The PDK used here is ASAP7 with modified .lib files: the timing, capacitance and power values were changed, while the .lef, .gds and wire RC files are unchanged. All results below are for the modified .lib, and differ from what the original PDK gives.

**src/rtl/plic_target_pkg.sv**
```systemverilog
`default_nettype none
// ============================================================================
// Module      : plic_target_pkg
// Description : Shared definitions for the PLIC hart target and its arbiter:
//               default widths, the "no interrupt" ID and the source-index
//               to interrupt-ID mapping.
// Revision    : 1.0 - initial release
// ============================================================================
package plic_target_pkg;

  localparam int PW_DEF    = 5;  // priority / threshold width
  localparam int IDW_DEF   = 4;  // interrupt ID width
  localparam int NO_IRQ_ID = 0;  // ID 0 is reserved for "nothing pending"

  // Source i (0-based) is reported to software as interrupt ID i+1.
  function automatic int src_to_id(input int idx);
    return idx + 1;
  endfunction

endpackage
`default_nettype wire

```
**src/rtl/plic_target_if.sv**
```systemverilog
`default_nettype none
// ============================================================================
// Module      : plic_target_if
// Description : Claim/complete register interface between the hart (CSR/bus
//               side, master) and the PLIC target (slave).
//   claim_rd    : one-cycle strobe, hart reads the claim register
//   claim_id    : claim register value (registered in the target)
//   complete_wr : one-cycle strobe, hart writes the complete register
//   complete_id : ID being completed, qualified by complete_wr
// Revision    : 1.0 - initial release
// ============================================================================
interface plic_target_if
  import plic_target_pkg::*;
#(
  parameter int IDW = IDW_DEF
);

  logic           claim_rd;
  logic [IDW-1:0] claim_id;
  logic           complete_wr;
  logic [IDW-1:0] complete_id;

  modport master (
    output claim_rd,
    output complete_wr,
    output complete_id,
    input  claim_id
  );

  modport slave (
    input  claim_rd,
    input  complete_wr,
    input  complete_id,
    output claim_id
  );

endinterface
`default_nettype wire

```
**src/rtl/plic_prio_arb.sv**
```systemverilog
`default_nettype none
// ============================================================================
// Module      : plic_prio_arb
// Description : Combinational max-priority arbiter. Picks the eligible source
//               with the largest priority; ties resolve to the lowest index.
//               Stateless, so one instance can be shared per hart target.
//   elig_i     : per-source eligibility
//   prio_i     : packed priorities, source i at [i*PW +: PW]
//   win_id_o   : winning ID (index+1), or 0 when nothing is eligible
//   win_prio_o : priority of the winner, 0 when nothing is eligible
// Revision    : 1.0 - initial release
// ============================================================================
module plic_prio_arb
  import plic_target_pkg::*;
#(
  parameter int NSRC = 8,
  parameter int PW   = PW_DEF,
  parameter int IDW  = IDW_DEF
) (
  input  logic [NSRC-1:0]    elig_i,
  input  logic [NSRC*PW-1:0] prio_i,
  output logic [IDW-1:0]     win_id_o,
  output logic [PW-1:0]      win_prio_o
);

  logic [IDW-1:0] best_id;
  logic [PW-1:0]  best_prio;
  logic           found;

  // Ascending scan with a strict '>' keeps the earliest (lowest-index)
  // candidate on equal priority.
  always_comb begin
    best_id   = IDW'(NO_IRQ_ID);
    best_prio = '0;
    found     = 1'b0;
    for (int i = 0; i < NSRC; i++) begin
      if (elig_i[i] && (!found || (prio_i[i*PW +: PW] > best_prio))) begin
        found     = 1'b1;
        best_id   = IDW'(src_to_id(i));
        best_prio = prio_i[i*PW +: PW];
      end
    end
  end

  assign win_id_o   = best_id;
  assign win_prio_o = best_prio;

endmodule
`default_nettype wire

```
**src/rtl/plic_target.sv**
```systemverilog
`default_nettype none
// ============================================================================
// Module      : plic_target
// Description : Hart-side end of the interrupt controller. Arbitrates pending
//               sources against the hart threshold, drives the external
//               interrupt line and services claim/complete. A claimed source
//               gets a one-cycle ack so its gateway cell clears pending.
//   clk, rst      : clock, synchronous active-high reset
//   ip_i, en_i    : per-source pending / enable
//   prio_i        : packed priorities, source i at [i*PW +: PW]
//   thres_i       : hart priority threshold
//   bus           : claim/complete register interface (slave side)
//   ack_o         : one-cycle pulse to the claimed gateway cell
//   eip_o         : external interrupt request to the hart
//   in_service_o  : claimed-but-not-completed sources
// Revision    : 1.0 - initial release
// ============================================================================
module plic_target
  import plic_target_pkg::*;
#(
  parameter int NSRC = 8,
  parameter int PW   = PW_DEF,
  parameter int IDW  = IDW_DEF
) (
  input  logic               clk,
  input  logic               rst,
  input  logic [NSRC-1:0]    ip_i,
  input  logic [NSRC-1:0]    en_i,
  input  logic [NSRC*PW-1:0] prio_i,
  input  logic [PW-1:0]      thres_i,
  plic_target_if.slave       bus,
  output logic [NSRC-1:0]    ack_o,
  output logic               eip_o,
  output logic [NSRC-1:0]    in_service_o
);

  logic [IDW-1:0]  best_q, best_d;
  logic            eip_q, eip_d;
  logic [NSRC-1:0] in_service_q, in_service_d;
  logic [NSRC-1:0] ack_q, ack_d;

  logic [NSRC-1:0] elig;
  logic [NSRC-1:0] claim_hit;
  logic [NSRC-1:0] compl_hit;
  logic [IDW-1:0]  arb_id;
  logic [PW-1:0]   arb_prio;

  // Per-source decode. A source is held off while claimed and during its ack
  // cycle; claim decode uses the registered best_q, so claim_rd never reaches
  // claim_id combinationally. Out-of-range or zero complete IDs match nothing.
  for (genvar i = 0; i < NSRC; i++) begin : g_src
    assign elig[i] = ip_i[i] & en_i[i] & ~in_service_q[i] & ~ack_q[i]
                   & (prio_i[i*PW +: PW] > thres_i);
    assign claim_hit[i] = bus.claim_rd    & (best_q          == IDW'(src_to_id(i)));
    assign compl_hit[i] = bus.complete_wr & (bus.complete_id == IDW'(src_to_id(i)));
  end

  plic_prio_arb #(
    .NSRC (NSRC),
    .PW   (PW),
    .IDW  (IDW)
  ) u_arb (
    .elig_i     (elig),
    .prio_i     (prio_i),
    .win_id_o   (arb_id),
    .win_prio_o (arb_prio)
  );

  always_comb begin
    // The cycle of a claim read is a guard cycle: present nothing so a
    // back-to-back read cannot return the ID just claimed.
    best_d = bus.claim_rd ? IDW'(NO_IRQ_ID) : arb_id;
    // A winner always has priority above the threshold and "no winner"
    // reports priority 0, so this is exactly "arbitration result != 0".
    eip_d  = ~bus.claim_rd & (arb_prio > thres_i);
    // Claim and complete target different sources, so both may apply.
    in_service_d = (in_service_q & ~compl_hit) | claim_hit;
    ack_d        = claim_hit;
  end

  always_ff @(posedge clk) begin
    if (rst) begin
      best_q       <= IDW'(NO_IRQ_ID);
      eip_q        <= 1'b0;
      in_service_q <= '0;
      ack_q        <= '0;
    end else begin
      best_q       <= best_d;
      eip_q        <= eip_d;
      in_service_q <= in_service_d;
      ack_q        <= ack_d;
    end
  end

  assign bus.claim_id = best_q;
  assign ack_o        = ack_q;
  assign eip_o        = eip_q;
  assign in_service_o = in_service_q;

endmodule
`default_nettype wire

```
**src/flat_wrapper.sv**
```systemverilog
// flat-port wrapper written by rule: the top's interface ports become plain ports
module plic_target_flat import plic_target_pkg::*;
#(
  parameter int NSRC = 8,
  parameter int PW   = PW_DEF,
  parameter int IDW  = IDW_DEF
)
  (clk, rst, ip_i, en_i, prio_i, thres_i, ack_o, eip_o, in_service_o, bus_claim_rd, bus_complete_wr, bus_complete_id, bus_claim_id);
  plic_target_if #(.IDW(IDW)) bus_i ();
  input  logic clk;
  input  logic rst;
  input  logic [NSRC-1:0] ip_i;
  input  logic [NSRC-1:0] en_i;
  input  logic [NSRC*PW-1:0] prio_i;
  input  logic [PW-1:0] thres_i;
  output logic [NSRC-1:0] ack_o;
  output logic eip_o;
  output logic [NSRC-1:0] in_service_o;
  input wire logic [$bits(bus_i.claim_rd)-1:0] bus_claim_rd;
  input wire logic [$bits(bus_i.complete_wr)-1:0] bus_complete_wr;
  input wire logic [$bits(bus_i.complete_id)-1:0] bus_complete_id;
  output wire logic [$bits(bus_i.claim_id)-1:0] bus_claim_id;
  assign bus_i.claim_rd = bus_claim_rd;
  assign bus_i.complete_wr = bus_complete_wr;
  assign bus_i.complete_id = bus_complete_id;
  assign bus_claim_id = bus_i.claim_id;
  plic_target #(.NSRC(NSRC), .PW(PW), .IDW(IDW)) u_core (.clk(clk), .rst(rst), .ip_i(ip_i), .en_i(en_i), .prio_i(prio_i), .thres_i(thres_i), .bus(bus_i), .ack_o(ack_o), .eip_o(eip_o), .in_service_o(in_service_o));
endmodule
```
**config.mk**
```make
export PLATFORM = asap7
export DESIGN_NAME = plic_target_flat
export DESIGN_NICKNAME = d
export VERILOG_FILES = /design/src/rtl/plic_target_pkg.sv /design/src/rtl/plic_target_if.sv /design/src/rtl/plic_prio_arb.sv /design/src/rtl/plic_target.sv /design/src/flat_wrapper.sv
export SDC_FILE = /design/constraint.sdc
export NUM_CORES = 1
export LEC_CHECK = 0
export BUFFER_PORTS_ARGS = -buffer_cell BUFx2_ASAP7_75t_R
export CORE_UTILIZATION = 57
export CORNER = TC
export DETAILED_ROUTE_END_ITERATION = 8
export PLACE_DENSITY = 0.84
export SLEW_MARGIN = 20
export SYNTH_ARGS = -nofsm -noshare
export SYNTH_HDL_FRONTEND = slang
export SYNTH_SLANG_ARGS = --single-unit
export TC_NLDM_LIB_FILES = /design/modified/asap7sc7p5t_AO_RVT_TT_nldm_211120.lib /design/modified/asap7sc7p5t_INVBUF_RVT_TT_nldm_220122.lib /design/modified/asap7sc7p5t_OA_RVT_TT_nldm_211120.lib /design/modified/asap7sc7p5t_SIMPLE_RVT_TT_nldm_211120.lib /design/modified/asap7sc7p5t_SEQ_RVT_TT_nldm_220123.lib
```
**constraint.sdc**
```tcl
# times in ps, capacitances in fF
create_clock -name clk -period 2010 [get_ports clk]
set_input_delay 100.5 -clock clk [delete_from_list [all_inputs] [get_ports clk]]
set_output_delay 100.5 -clock clk [all_outputs]
set_load 1 [all_outputs]
```
**asap7_excerpts/config.mk**
```make
# Excerpt of asap7/config.mk
# A value set with ?= is a default, which the design's own settings replace.
export DONT_USE_CELLS          = *x1p*_ASAP7* *xp*_ASAP7*
export DONT_USE_CELLS          += SDF* ICG*
export IO_PLACER_H             ?= M4
export IO_PLACER_V             ?= M5
export PLACE_DENSITY ?= 0.60
export MIN_ROUTING_LAYER       ?= M2
export MIN_CLK_ROUTING_LAYER   ?= M4
export MAX_ROUTING_LAYER       ?= M7
```
**asap7_excerpts/tech.lef**
```lef
# Excerpt of asap7/lef/asap7_tech_1x_201209.lef
LAYER M1
  TYPE ROUTING ;
  DIRECTION VERTICAL ;
  PITCH 0.036 ;
  WIDTH 0.018 ;
END M1
LAYER M2
  TYPE ROUTING ;
  DIRECTION HORIZONTAL ;
  WIDTH 0.018 ;
  PITCH 0.045 0.036 ;
END M2
LAYER M3
  TYPE ROUTING ;
  DIRECTION VERTICAL ;
  PITCH 0.036 ;
  WIDTH 0.018 ;
END M3
LAYER M4
  TYPE ROUTING ;
  DIRECTION HORIZONTAL ;
  PITCH 0.048 ;
  WIDTH 0.024 ;
END M4
LAYER M5
  TYPE ROUTING ;
  DIRECTION VERTICAL ;
  PITCH 0.048 ;
  WIDTH 0.024 ;
END M5
LAYER M6
  TYPE ROUTING ;
  DIRECTION HORIZONTAL ;
  PITCH 0.064 ;
  WIDTH 0.032 ;
END M6
LAYER M7
  TYPE ROUTING ;
  DIRECTION VERTICAL ;
  PITCH 0.064 ;
  WIDTH 0.032 ;
  TYPE ROUTING ;
  DIRECTION VERTICAL ;
END M7
# Excerpt of asap7/lef/asap7sc7p5t_28_R_1x_220121a.lef
SITE asap7sc7p5t
  CLASS CORE ;
  SIZE 0.054 BY 0.270 ;
END asap7sc7p5t
```
**asap7_excerpts/setRC.tcl**
```tcl
# Excerpt of asap7/setRC.tcl
# kohm/um and fF/um, for estimates until the routed wires are extracted.
set_layer_rc -layer M2 -resistance 4.62311E-02 -capacitance 1.84542E-01
set_layer_rc -layer M3 -resistance 3.63251E-02 -capacitance 1.53955E-01
set_layer_rc -layer M4 -resistance 2.03083E-02 -capacitance 1.89434E-01
set_layer_rc -layer M5 -resistance 1.93005E-02 -capacitance 1.71593E-01
set_layer_rc -layer M6 -resistance 1.18619E-02 -capacitance 1.76146E-01
set_layer_rc -layer M7 -resistance 1.25311E-02 -capacitance 1.47030E-01
set_wire_rc -signal -resistance 3.23151E-02 -capacitance 1.73323E-01
set_wire_rc -clock -resistance 5.13971E-02 -capacitance 1.44549E-01
```
**asap7_excerpts/modified/cells.lib**
```liberty
/* modified .lib (not the original values) */
/* An excerpt, not the whole library; the values are the modified ones that the flow read. Cells:
   for some kinds of gate, the type with the most instances after synthesis. It also covers part of
   the worst setup path after layout. Delay tables are given for some arcs of that path, cut to the
   rows and columns near its slews and loads. The other tables are samples, cut to their first index
   points. Units and nominal conditions, the same in each file, are given once. Other cells,
   attributes and tables are omitted. */
/* /design/modified/asap7sc7p5t_AO_RVT_TT_nldm_211120.lib (modified) */
library (asap7sc7p5t_AO_RVT_TT_nldm_211120) {
  delay_model : table_lookup;
  capacitive_load_unit (1,ff);
  leakage_power_unit : "1pW";
  time_unit : "1ps";
  voltage_unit : "1V";
  nom_voltage : 0.7;
  lu_table_template (delay_template_7x7_x1) {
    variable_1 : input_net_transition;
    variable_2 : total_output_net_capacitance;
  }
  cell (AO211x2_ASAP7_75t_R) {
    area : 0.23328;
    pin (Y) {
      direction : output;
      function : "(A1 * A2) + (B) + (C)";
      timing () {
        related_pin : "A2";
        timing_sense : positive_unate;
        timing_type : combinational;
        cell_rise (delay_template_7x7_x1) {
          index_1 ("40, 80, 160");
          index_2 ("5.76, 11.52");
          values ( \
            "55.5518, 70.3602", \
            "64.711, 79.5303", \
            "79.0418, 94.0837" \
          );
        }
      }
    }
    pin (A1) {
      direction : input;
      capacitance : 0.759908;
    }
    pin (A2) {
      direction : input;
      capacitance : 0.716008;
    }
    pin (B) {
      direction : input;
      capacitance : 0.688913;
    }
    pin (C) {
      direction : input;
      capacitance : 0.72229;
    }
  }
  cell (AO21x1_ASAP7_75t_R) {
    area : 0.08748;
    leakage_power () {
      value : 48.5332;
    }
    pin (Y) {
      direction : output;
      function : "(A1 * A2) + (B)";
    }
    pin (A1) {
      direction : input;
      capacitance : 0.467061;
    }
    pin (A2) {
      direction : input;
      capacitance : 0.478817;
    }
    pin (B) {
      direction : input;
      capacitance : 0.479419;
    }
  }
}
/* /design/modified/asap7sc7p5t_INVBUF_RVT_TT_nldm_220122.lib (modified) */
library (asap7sc7p5t_INVBUF_RVT_TT_nldm_211120) {
  lu_table_template (delay_template_7x7_x1) {
    variable_1 : input_net_transition;
    variable_2 : total_output_net_capacitance;
  }
  cell (BUFx2_ASAP7_75t_R) {
    area : 0.0729;
    leakage_power () {
      value : 57.2989;
    }
    pin (Y) {
      direction : output;
      function : "A";
    }
    pin (A) {
      direction : input;
      capacitance : 0.65182;
    }
  }
  cell (BUFx3_ASAP7_75t_R) {
    area : 0.08748;
    pin (Y) {
      direction : output;
      function : "A";
      timing () {
        related_pin : "A";
        timing_sense : positive_unate;
        timing_type : combinational;
        cell_rise (delay_template_7x7_x1) {
          index_1 ("40, 80, 160");
          index_2 ("5.76, 11.52, 23.04");
          values ( \
            "41.0585, 51.0896, 70.5849", \
            "50.2388, 60.2776, 79.8093", \
            "62.6925, 72.7541, 92.2186" \
          );
        }
      }
    }
    pin (A) {
      direction : input;
      capacitance : 0.7681;
    }
  }
  cell (INVx1_ASAP7_75t_R) {
    area : 0.04374;
    leakage_power () {
      value : 20.4635;
    }
    pin (Y) {
      direction : output;
      function : "!A";
      timing () {
        related_pin : "A";
        timing_sense : negative_unate;
        timing_type : combinational;
        cell_rise (delay_template_7x7_x1) {
          index_1 ("5, 10, 20, 40");
          index_2 ("2.88, 5.76, 11.52");
          values ( \
            "14.018, 24.278, 44.722", \
            "15.5816, 25.8642, 46.2974", \
            "19.0481, 29.2118, 49.5376", \
            "25.4125, 35.9657, 56.2617" \
          );
        }
      }
    }
    pin (A) {
      direction : input;
      capacitance : 0.60133;
    }
  }
}
/* /design/modified/asap7sc7p5t_OA_RVT_TT_nldm_211120.lib (modified) */
library (asap7sc7p5t_OA_RVT_TT_nldm_211120) {
  lu_table_template (delay_template_7x7_x1) {
    variable_1 : input_net_transition;
    variable_2 : total_output_net_capacitance;
  }
  power_lut_template (power_template_7x7_x1) {
    variable_1 : input_transition_time;
    variable_2 : total_output_net_capacitance;
  }
  cell (OA211x2_ASAP7_75t_R) {
    area : 0.11664;
    leakage_power () {
      value : 106.159;
    }
    pin (Y) {
      direction : output;
      function : "(A1 * B * C) + (A2 * B * C)";
      internal_power () {
        related_pin : "C";
        when : "(!A1 * A2 * B)";
        rise_power (power_template_7x7_x1) {
          index_1 ("5, 10");
          index_2 ("1.44, 2.88");
          values ( \
            "0.153259, 0.158293", \
            "0.151654, 0.156801" \
          );
        }
      }
    }
    pin (A1) {
      direction : input;
      capacitance : 0.561306;
    }
    pin (A2) {
      direction : input;
      capacitance : 0.594444;
    }
    pin (B) {
      direction : input;
      capacitance : 0.452884;
    }
    pin (C) {
      direction : input;
      capacitance : 0.465122;
    }
  }
  cell (OAI21x1_ASAP7_75t_R) {
    area : 0.11664;
    pin (Y) {
      direction : output;
      function : "(!A1 * !A2) + (!B)";
      timing () {
        related_pin : "A1";
        timing_sense : negative_unate;
        timing_type : combinational;
        cell_rise (delay_template_7x7_x1) {
          index_1 ("40, 80, 160");
          index_2 ("0.72, 1.44, 2.88");
          values ( \
            "29.2396, 35.2343, 45.438", \
            "38.4621, 46.3436, 59.9331", \
            "51.0198, 61.5434, 79.6476" \
          );
        }
      }
    }
    pin (A1) {
      direction : input;
      capacitance : 1.27926;
    }
    pin (A2) {
      direction : input;
      capacitance : 1.09537;
    }
    pin (B) {
      direction : input;
      capacitance : 1.43829;
    }
  }
}
/* /design/modified/asap7sc7p5t_SIMPLE_RVT_TT_nldm_211120.lib (modified) */
library (asap7sc7p5t_SIMPLE_RVT_TT_nldm_211120) {
  lu_table_template (delay_template_7x7_x1) {
    variable_1 : input_net_transition;
    variable_2 : total_output_net_capacitance;
  }
  power_lut_template (power_template_7x7_x1) {
    variable_1 : input_transition_time;
    variable_2 : total_output_net_capacitance;
  }
  cell (AND2x2_ASAP7_75t_R) {
    area : 0.08748;
    leakage_power () {
      value : 62.9101;
    }
    pin (Y) {
      direction : output;
      function : "(A * B)";
    }
    pin (A) {
      direction : input;
      capacitance : 0.526825;
    }
    pin (B) {
      direction : input;
      capacitance : 0.573691;
    }
  }
  cell (AND3x2_ASAP7_75t_R) {
    area : 0.10206;
    pin (Y) {
      direction : output;
      function : "(A * B * C)";
      timing () {
        related_pin : "B";
        timing_sense : positive_unate;
        timing_type : combinational;
        cell_rise (delay_template_7x7_x1) {
          index_1 ("20, 40");
          index_2 ("1.44, 2.88, 5.76");
          values ( \
            "49.2677, 55.8821, 66.8963", \
            "56.1824, 62.8273, 73.8468" \
          );
        }
      }
    }
    pin (A) {
      direction : input;
      capacitance : 0.643599;
    }
    pin (B) {
      direction : input;
      capacitance : 0.600377;
    }
    pin (C) {
      direction : input;
      capacitance : 0.636684;
    }
  }
  cell (MAJx2_ASAP7_75t_R) {
    area : 0.13122;
    leakage_power () {
      value : 108.153;
    }
    pin (Y) {
      direction : output;
      function : "(A * B) + (A * C) + (B * C)";
      timing () {
        related_pin : "A";
        timing_sense : positive_unate;
        timing_type : combinational;
        cell_rise (delay_template_7x7_x1) {
          index_1 ("5, 10, 20");
          index_2 ("1.44, 2.88, 5.76");
          values ( \
            "28.3484, 33.3788, 41.9199", \
            "30.2782, 35.2985, 43.8392", \
            "34.5097, 39.5104, 48.0501" \
          );
        }
      }
      internal_power () {
        related_pin : "C";
        when : "(!A * B)";
        rise_power (power_template_7x7_x1) {
          index_1 ("5, 10, 20");
          index_2 ("1.44, 2.88");
          values ( \
            "0.118672, 0.12434", \
            "0.114572, 0.12046", \
            "0.109607, 0.1144" \
          );
        }
      }
    }
    pin (A) {
      direction : input;
      capacitance : 0.573713;
    }
    pin (B) {
      direction : input;
      capacitance : 1.0826;
    }
    pin (C) {
      direction : input;
      capacitance : 0.92065;
    }
  }
  cell (NAND2x1_ASAP7_75t_R) {
    area : 0.08748;
    leakage_power () {
      value : 39.2313;
    }
    pin (Y) {
      direction : output;
      function : "(!A) + (!B)";
      timing () {
        related_pin : "A";
        timing_sense : negative_unate;
        timing_type : combinational;
        cell_rise (delay_template_7x7_x1) {
          index_1 ("5, 10");
          index_2 ("0.72, 1.44, 2.88");
          values ( \
            "15.1506, 19.4783, 27.9193", \
            "17.655, 22.1248, 30.5377" \
          );
        }
      }
    }
    pin (A) {
      direction : input;
      capacitance : 0.841656;
    }
    pin (B) {
      direction : input;
      capacitance : 0.841781;
    }
  }
  cell (NOR2x1_ASAP7_75t_R) {
    area : 0.08748;
    leakage_power () {
      value : 29.5426;
    }
    pin (Y) {
      direction : output;
      function : "(!A * !B)";
      timing () {
        related_pin : "A";
        timing_sense : negative_unate;
        timing_type : combinational;
        cell_rise (delay_template_7x7_x1) {
          index_1 ("5, 10");
          index_2 ("0.72, 1.44");
          values ( \
            "14.1491, 18.4264", \
            "16.4414, 20.7524" \
          );
        }
      }
    }
    pin (A) {
      direction : input;
      capacitance : 1.24169;
    }
    pin (B) {
      direction : input;
      capacitance : 1.2613;
    }
  }
  cell (OR3x1_ASAP7_75t_R) {
    area : 0.08748;
    leakage_power () {
      value : 51.369;
    }
    pin (Y) {
      direction : output;
      function : "(A) + (B) + (C)";
    }
    pin (A) {
      direction : input;
      capacitance : 0.697981;
    }
    pin (B) {
      direction : input;
      capacitance : 0.652613;
    }
    pin (C) {
      direction : input;
      capacitance : 0.652951;
    }
  }
  cell (OR4x1_ASAP7_75t_R) {
    area : 0.10206;
    pin (Y) {
      direction : output;
      function : "(A) + (B) + (C) + (D)";
      timing () {
        related_pin : "D";
        timing_sense : positive_unate;
        timing_type : combinational;
        cell_fall (delay_template_7x7_x1) {
          index_1 ("20, 40, 80, 160");
          index_2 ("1.44, 2.88");
          values ( \
            "61.5156, 70.8177", \
            "66.31, 75.565", \
            "73.394, 83.016", \
            "83.5228, 93.5089" \
          );
        }
      }
    }
    pin (A) {
      direction : input;
      capacitance : 0.703487;
    }
    pin (B) {
      direction : input;
      capacitance : 0.651189;
    }
    pin (C) {
      direction : input;
      capacitance : 0.646377;
    }
    pin (D) {
      direction : input;
      capacitance : 0.669334;
    }
  }
}
/* /design/modified/asap7sc7p5t_SEQ_RVT_TT_nldm_220123.lib (modified) */
library (asap7sc7p5t_SEQ_RVT_TT_nldm_220123) {
  lu_table_template (delay_template_7x7) {
    variable_1 : input_net_transition;
    variable_2 : total_output_net_capacitance;
  }
  power_lut_template (passive_power_template_7x1) {
    variable_1 : input_transition_time;
  }
  cell (DFFHQNx1_ASAP7_75t_R) {
    area : 0.2916;
    leakage_power () {
      value : 142.437;
    }
    pin (QN) {
      direction : output;
      function : "IQN";
      timing () {
        related_pin : "CLK";
        timing_sense : non_unate;
        timing_type : rising_edge;
        cell_rise (delay_template_7x7) {
          index_1 ("5, 10");
          index_2 ("0.72, 1.44");
          values ( \
            "48.761, 53.8288", \
            "50.5558, 55.6293" \
          );
        }
      }
    }
    pin (CLK) {
      direction : input;
      capacitance : 0.488978;
      internal_power () {
        when : "(!D * !QN)";
        fall_power (passive_power_template_7x1) {
          index_1 ("5, 10");
          values ( \
            "0.711558, 0.707302" \
          );
        }
      }
    }
    pin (D) {
      direction : input;
      capacitance : 0.575587;
    }
    ff (IQN,IQNN) {
      clocked_on : "CLK";
      next_state : "!D";
    }
  }
}
```
Results with the modified .lib:
# Word level (Yosys, flattened, before mapping)
# Index checks and enable logic that the tools add are counted.
# Widths: inputs -> output; s select.
classes:
  order_cmp: 16
  n_eq_ne: 16
  mux: 23
  n_bitwise: 69
  reduce_logical: 23
ops:
  columns: ["operator", "n"]
  rows:
  - ["$gt 5x5->1", 16]
  - ["$and 1x1->1", 49]
  - ["$mux 5", 8]
  - ["$eq 4x3->1 const B", 8]
  - ["$mux 4", 6]
  - ["$not 1->1", 17]
  - ["$eq 4x2->1 const B", 4]
  - ["$and 8x8->8", 1]
  - ["$eq 4x1->1 const B", 2]
  - ["$eq 4x4->1 const B", 2]
  - ["$mux 1", 8]
  - ["$not 8->8", 1]
  - ["$or 8x8->8", 1]
  - ["$logic_and 1x1->1", 7]
  - ["$logic_not 1->1", 7]
  - ["$logic_or 1x1->1", 7]
  - ["$reduce_or 3->1", 1]
  - ["$mux 2", 1]
  - ["$reduce_or 2->1", 1]
word_totals:
  regBits: 21
  input_bits: 69
  out_inout_bits: 21
  wordCells: 152

# Depth between registers and ports, before layout
depth:
  ltp_word: 35
  mapped_depth: 40
  mapped_depth_nobuf: 30

# By module
# From an unflattened synthesis, not the netlist that was laid out.
hier_totals:
  hier_cells: 409
  hier_area_um2: 47.779
modules_own_cells:
  columns: ["module", "n_inst", "cells_each", "area_per_inst_um2"]
  rows:
  - ["plic_prio_arb", 1, 249, 25.675]
  - ["plic_target", 1, 160, 22.103]

# Worst setup path after synthesis
# Ideal clock, no wire load.
synth_path:
  path_kind: "input-to-reg"
  from: "in en_i[0]"
  to: "reg u_core.eip_q, in the netlist u_core.eip_o"
  setup_ps: 17.9
  arrival_ps: 1665.5
  t_required_ps: 1992.1
  path_slack_ps: 326.6
  cell_stages: 34
  cell_sequence: "AND4x2 > INVx2 > AOI21x1 > AND3x2 > OR2x2 > AOI221x1 > OAI21x1 > BUFx6f > AOI211x1 > AOI211x1 > AO211x2 > NAND2x2 > AO21x2 > AOI221x1 > AOI21x1 > BUFx6f > OA211x2 > OA221x2 > OA21x2 > OR2x2 > AOI221x1 > OAI21x1 > BUFx3 > NAND3x1 > AND5x2 > AOI211x1 > OR4x1 > OA211x2 > AOI211x1 > OA31x2 > OA211x2 > AO211x2 > AO32x1 > BUFx3"
synth_between:
  elab_chain_len: 35
  word_cells_on_any_way: 49
  cone_classes: "8 x order compare; 15 x mux; 5 x bitwise; 21 x reduce/logical"
synth_rtl:
  columns: ["item", "line", "rtl"]
  rows:
  - ["start, declared", "flat_wrapper.sv:13", "input logic [NSRC-1:0] en_i;"]
  - ["$and 1x1->1 * (3 in a row)", "plic_target.sv:52", "assign elig[i] = ip_i[i] & en_i[i] & ~in_service_q[i] & ~ack_q[i]"]
  - ["$and 1x1->1 *", "plic_target.sv:53", "& (prio_i[i*PW +: PW] > thres_i);"]
  - ["$mux 5 / $mux 1 (equally long branches)", "plic_prio_arb.sv:37", "if (elig_i[i] && (!found || (prio_i[i*PW +: PW] > best_prio))) begin"]
  - ["$gt 5x5->1 / $logic_not 1->1 (equally long branches)", "plic_prio_arb.sv:37", null]
  - ["$logic_or 1x1->1", "plic_prio_arb.sv:37", null]
  - ["$logic_and 1x1->1", "plic_prio_arb.sv:37", null]
  - ["$mux 5 / $mux 1 (equally long branches)", "plic_prio_arb.sv:37", null]
  - ["$gt 5x5->1 / $logic_not 1->1 (equally long branches)", "plic_prio_arb.sv:37", null]
  - ["[... 17 more ...]", null, null]
  - ["$logic_and 1x1->1", "plic_prio_arb.sv:37", null]
  - ["$mux 5 / $mux 1 (equally long branches)", "plic_prio_arb.sv:37", null]
  - ["$gt 5x5->1 / $logic_not 1->1 (equally long branches)", "plic_prio_arb.sv:37", null]
  - ["$logic_or 1x1->1", "plic_prio_arb.sv:37", null]
  - ["$logic_and 1x1->1", "plic_prio_arb.sv:37", null]
  - ["$mux 5 *", "plic_prio_arb.sv:37", null]
  - ["$gt 5x5->1 *", "plic_target.sv:75", "eip_d = ~bus.claim_rd & (arb_prio > thres_i);"]
  - ["$and 1x1->1 *", "plic_target.sv:75", null]
  - ["end signal, assigned", "plic_target.sv:89", "eip_q <= eip_d;"]
  - ["end, declared", "plic_target.sv:38", "logic eip_q, eip_d;"]
# Every way passes the cells marked *; elsewhere a longest branch is shown, timed or not.
# A chain may end at the register's enable or synchronous reset.

# Worst setup path after layout
layout_path:
  from: "in thres_i[2]"
  to: "reg u_core.eip_q, in the netlist u_core.eip_o"
layout_between:
  elab_chain_len: 33
  word_cells_on_any_way: 61
  cone_classes: "16 x order compare; 15 x mux; 9 x bitwise; 21 x reduce/logical"
layout_rtl:
  columns: ["item", "line", "rtl"]
  rows:
  - ["start, declared", "flat_wrapper.sv:15", "input logic [PW-1:0] thres_i;"]
  - ["$gt 5x5->1", "plic_target.sv:53", null]
  - ["$and 1x1->1", "plic_target.sv:53", null]
  - ["$mux 5 / $mux 1 (equally long branches)", "plic_prio_arb.sv:37", null]
  - ["$gt 5x5->1 / $logic_not 1->1 (equally long branches)", "plic_prio_arb.sv:37", null]
  - ["$logic_or 1x1->1", "plic_prio_arb.sv:37", null]
  - ["$logic_and 1x1->1", "plic_prio_arb.sv:37", null]
  - ["$mux 5 / $mux 1 (equally long branches)", "plic_prio_arb.sv:37", null]
  - ["$gt 5x5->1 / $logic_not 1->1 (equally long branches)", "plic_prio_arb.sv:37", null]
  - ["[... 17 more ...]", null, null]
  - ["$logic_and 1x1->1", "plic_prio_arb.sv:37", null]
  - ["$mux 5 / $mux 1 (equally long branches)", "plic_prio_arb.sv:37", null]
  - ["$gt 5x5->1 / $logic_not 1->1 (equally long branches)", "plic_prio_arb.sv:37", null]
  - ["$logic_or 1x1->1", "plic_prio_arb.sv:37", null]
  - ["$logic_and 1x1->1", "plic_prio_arb.sv:37", null]
  - ["$mux 5", "plic_prio_arb.sv:37", null]
  - ["$gt 5x5->1 *", "plic_target.sv:75", null]
  - ["$and 1x1->1 *", "plic_target.sv:75", null]
# Marks and branches as above.

# The excerpt's cells in the synthesized netlist
synth_cells_by_type:
  columns: ["lib_cell", "n", "total_area_um2"]
  rows:
  - ["INVx1", 75, 3.280]
  - ["AO21x1", 36, 3.149]
  - ["OA211x2", 31, 3.616]
  - ["MAJx2", 26, 3.412]
  - ["AND2x2", 26, 2.274]
  - ["DFFHQNx1", 21, 6.124]
  - ["NAND2x1", 19, 1.662]
  - ["AO211x2", 18, 4.199]
  - ["BUFx2", 11, 0.802]
  - ["OAI21x1", 10, 1.166]
  - ["NOR2x1", 8, 0.700]
  - ["OR3x1", 8, 0.700]
  - ["OR4x1", 7, 0.714]
  - ["BUFx3", 5, 0.437]
  - ["AND3x2", 2, 0.204]
  - ["other types (33)", 154, 20.135]
  - ["all cells", 457, 52.575]

# Cell delays on the worst setup path of the routed design
# Extracted parasitics: loads include the wires, and delays are computed at the effective capacitance, not at the whole load.
layout_path_start:
  path_kind: "input-to-reg"
  port_arrival_ps: 100.5
layout_arcs:
  columns: ["lib_cell", "arc", "edges", "wire_delay_in_ps", "input_transition_ps", "fanout", "load_fF", "arc_delay_ps", "t_out_ps"]
  rows:
  - ["BUFx2", "A->Y", "fall->fall", 0.0, 0.1, 2, 1.70, 22.0, 122.6]
  - ["INVx1", "A->Y", "fall->rise", 0.1, 13.4, 12, 9.95, 41.3, 163.9]
  - ["OA22x2", "B2->Y", "rise->rise", 0.3, 84.7, 3, 2.01, 56.3, 220.5]
  - ["AO221x2", "B2->Y", "rise->rise", 0.2, 23.8, 4, 2.87, 44.7, 265.4]
  - ["AND3x2", "B->Y", "rise->rise", 0.2, 27.2, 3, 2.20, 55.2, 320.8]
  - ["OR2x2", "B->Y", "rise->rise", 0.2, 28.9, 1, 0.73, 33.4, 354.4]
  - ["AOI221x1", "A2->Y", "rise->fall", 0.0, 11.8, 9, 7.01, 65.7, 420.2]
  - ["OAI21x1", "A1->Y", "fall->rise", 0.8, 125.1, 1, 0.89, 47.7, 468.6]
  - ["BUFx3", "A->Y", "rise->rise", 0.1, 54.1, 13, 10.00, 51.0, 519.7]
  - ["AOI211x1", "A2->Y", "rise->fall", 1.5, 45.5, 2, 1.93, 42.6, 563.8]
  - ["AOI211x1", "C->Y", "fall->rise", 0.1, 49.9, 2, 1.97, 38.8, 602.7]
  - ["AO211x2", "A2->Y", "rise->rise", 0.2, 51.4, 9, 6.84, 60.6, 663.5]
  - ["[... 8 more ...]", null, null, null, null, null, null, null, null]
  - ["AOI221x1", "A1->Y", "rise->fall", 0.1, 15.1, 8, 5.85, 59.7, 1252.0]
  - ["OAI21x1", "A2->Y", "fall->rise", 0.4, 106.7, 13, 10.90, 113.6, 1366.1]
  - ["AO211x2", "A1->Y", "rise->rise", 1.4, 172.5, 1, 1.21, 77.0, 1444.5]
  - ["AND5x2", "E->Y", "rise->rise", 0.1, 19.4, 2, 1.70, 68.0, 1512.6]
  - ["AOI211x1", "A2->Y", "rise->fall", 0.1, 29.0, 5, 4.02, 51.0, 1563.7]
  - ["OR4x1", "D->Y", "fall->fall", 0.4, 77.3, 2, 1.47, 73.1, 1637.2]
  - ["OA211x2", "C->Y", "fall->fall", 0.1, 28.7, 2, 1.65, 69.0, 1706.3]
  - ["AOI211x1", "B->Y", "fall->rise", 0.2, 24.2, 1, 0.75, 21.6, 1728.1]
  - ["OA31x2", "B1->Y", "rise->rise", 0.1, 27.1, 5, 4.54, 61.6, 1789.8]
  - ["OA211x2", "A1->Y", "rise->rise", 0.4, 41.4, 1, 0.79, 52.0, 1842.2]
  - ["AO211x2", "B->Y", "rise->rise", 0.1, 19.3, 1, 0.65, 31.6, 1873.8]
  - ["AO32x1", "A3->Y", "rise->rise", 0.1, 12.0, 1, 0.89, 31.1, 1905.0]
layout_capture:
  arrival_ps: 1905.1
  t_required_ps: 2058.7
  path_slack_ps: 153.6

Results with the modified .lib:
==> results.py <==
metrics = {
    "critical_path": {
        "cp.required_ps": 2059,
        "path_buf_inv": 3,
        "path_max_fanout": 13,
        "path_delay_family": "compound AO/OA/AOI/OAI gates",
        "path_class": "primary input to flop",
        "end_kind": "flop",
        "crit_arrival_ps": 1905,
        "setup.worst_path.start_class": "primary input",
        "max_stage_delay_ps": 114,
        "crit_slowest_cell": "OAI21x1",
    },
    "floorplanning": {
        "start_util_pct": 58.2,
        "num_rows": 35,
        "ios": 90,
        "die_x_um": 11.6,
        "fp.dieH_um": 11.6,
        "core_um2": 90.3,
        "dieArea_um2": 135,
    },
    "timing": {
        "post-route-min-period_ps": 1856,
        "period_share_pct": 92.4,
        "fmax_ghz": 0.539,
        "finalMaxSlewViolations": 0,
        "grt_setup_unrepaired": "no",
        "tightest_slew_ps": 172,
        "hold_viol": 0,
        "whs_ps": 81.9,
        "skew_ps": 5.75,
        "tns_ps": 0,
        "setup_viol": 0,
        "relSlewSlack_pct": 46.1,
    },
    "clocking": {
        "htree_levels": 1,
        "cts_buffers": 3,
        "cts_resized": 0,
        "cts_sinks": 21,
        "cts.clk_slew.worst_paths_ps": 50,
        "clk_latency_ps": 65,
        "clk_path_buf_depth": 2,
        "cts_tree": "done",
        "cts-root-buf": "BUFx2",
        "postCtsSetupBuffers": 0,
        "cts_hold_buf": 0,
    },
    "drt": {
        "dr.pass1.iters": 4,
        "route.m3.wl_um": 700,
        "wl_per_cell_um": 2.26,
        "wl_m4_um": 164,
        "viasPerCell": 8.26,
        "drtIter0Drc": 149,
        "wl_um": 1360,
        "via_count": 4973,
        "drt-m2-wl_um": 450,
        "post-route-drc-count": 0,
        "drtAntennaViolNets": 0,
    },
    "placement": {
        "hpwl_um": 1130,
        "gp_congestion": 0.600,
        "portBuffers": 89,
    },
    "synth": {
        "yosysTopAreaCell": "DFFHQNx1",
        "synth.area.top_cells": "DFFHQNx1 12%, AO211x2 8.0%, OA211x2 6.9%",
        "netlist.area_leader.share_pct": 11.6,
        "ys_top_cells_by_count": "75 x INVx1, 36 x AO21x1, 31 x OA211x2",
        "syn_area_per_cell_um2": 0.115,
        "ys_types": 48,
        "syn_inst": 457,
        "ys_ff_latch": 21,
        "synth_most_common_cell": "INVx1",
        "synthArstFlopShare_pct": 0,
        "syn-cell-area_um2": 52.6,
        "ys_seq_area_share_pct": 11.6,
        "synthFlopType": "DFFHQNx1",
        "synth_nets": 526,
        "yosysWarnings": 1,
    },
    "cells_and_area": {
        "n_antenna_cell": 0,
        "nFillCells": 500,
        "syn_to_final_growth_pct": 13.9,
        "nets": 602,
        "seqCellArea_um2": 6.12,
        "multi_input_area_um2": 41.2,
        "drive_gt1_share_pct": 46.1,
        "fin_util_pct": 66.3,
    },
    "worst_hold_path": {
        "hold_class": "flop to flop",
    },
    "power_and_ir_drop": {
        "max-vdd-ir-drop_mv": 0.369,
        "power.density_nw_per_um2": 941,
        "seqPwrFrac_pct": 28.7,
        "internal_power_uw": 33.9,
        "swShare_pct": 39.9,
        "p_sw_uw": 22.4,
        "leakage_uw": 0.0230,
        "combPwrFrac_pct": 57.9,
        "clkPwrFrac_pct": 13.4,
    },
    "global_routing": {
        "grt_usage_pct": 11.9,
        "grt_max_degree": 18,
        "grt_pass1_vias": 4556,
        "grt_first_pass_wirelength_um": 2140,
        "grt_remaining_overflow": 0,
    },
    "flow_run": {
        "cap_violations": 0,
    },
    "status": {
        "status": "complete, no violations",
    },
}
[per-stage QoR]
stage / power (µW) / cell area (µm²) / setup slack [ps] / std cells
6_report: 56.3 / 59.9 / 154 / 602
3_3_place_gp: 48.6 / 59.5 / 169 / 598
3_5_place_dp: 49.0 / 59.5 / 114 / 598
2_1_floorplan: 43.0 / 52.6 / 327 / 457
4_1_cts: 56.0 / 59.9 / 182 / 602
5_1_grt: 57.8 / 59.9 / 116 / 602
[power groups by stage]
stage                     clock (µW)  sequential, µW  combinational, µW
after floorplan                    0            16.8               26.2
after global placement             0            16.9               31.7
after detailed placement           0            16.9               32.2
after CTS                       7.57            16.2               32.2
after global routing            7.88            16.2               33.8
final                           7.55            16.2               32.6
[cell families after synthesis]
family	share of synthesized area (%)
AOI/OAI and AO/OA	48.4
and+or+nand+nor	23.6
buffers and inverters	9.93
DFF	11.6
adders and majority gates	6.49
[worst paths after layout]
kind | from | endpoint | slack, ps | cells after the start
max reg2reg | u_core.ack_o[0] | u_core.eip_o | 168 | 31
max | thres_i[2] | u_core.eip_o | 154 | 32
min | u_core.in_service_o[7] | u_core.in_service_o[7] | 82 | 2
min reg2reg | u_core.in_service_o[7] | u_core.in_service_o[7] | 82 | 2
[state kept, by name, indices dropped and copies added, names as in the netlist]
register             cells
u_core.ack_o             8
u_core.bus.claim_id      4
u_core.eip_o             1
u_core.in_service_o      8
[worst min-delay path: stages (launching register included)]
cell and delay (ps):
DFFHQNx1 61, INVx1 11, AO33x2 32
[per-layer routing]
metal / vias to the layer above / part of all wire, % / GRT usage (%)
M1: 1891 / - / -
M2: 2613 / 33 / 26.0
M3: 409 / 51 / 26.1
M4: 60 / 12 / 2.19
M5: 0 / 3.4 / 2.72
M6: 0 / 0 / 0
M7: - / 0 / 0
[cell usage in the layout (no fill, tap or decap), types with 9 or more instances in the layout]
cell | netlist | layout
AND3x1 | 21 | 21
OA21x2 | 14 | 14
AND4x1 | 12 | 12
OA211x2 | 31 | 31
AO22x1 | 15 | 15
AO211x2 | 18 | 18
AOI21x1 | 9 | 9
DFFHQNx1 | 21 | 21
AND2x2 | 26 | 26
BUFx2 | 11 | 92
NAND2x1 | 19 | 19
AOI211x1 | 13 | 13
INVx1 | 75 | 75
MAJx2 | 26 | 26
OAI21x1 | 10 | 10
AO21x1 | 36 | 36
[final cells by class]
type / count / area share (%)
clock buffer: 4 / 0.609
inverter: 79 / 5.92
multi-input combinational: 338 / 68.9
sequential: 21 / 10.2
tap: 70 / 3.41
timing repair buffer: 90 / 11.0
No activity file was read; power rests on OpenSTA's default activity.
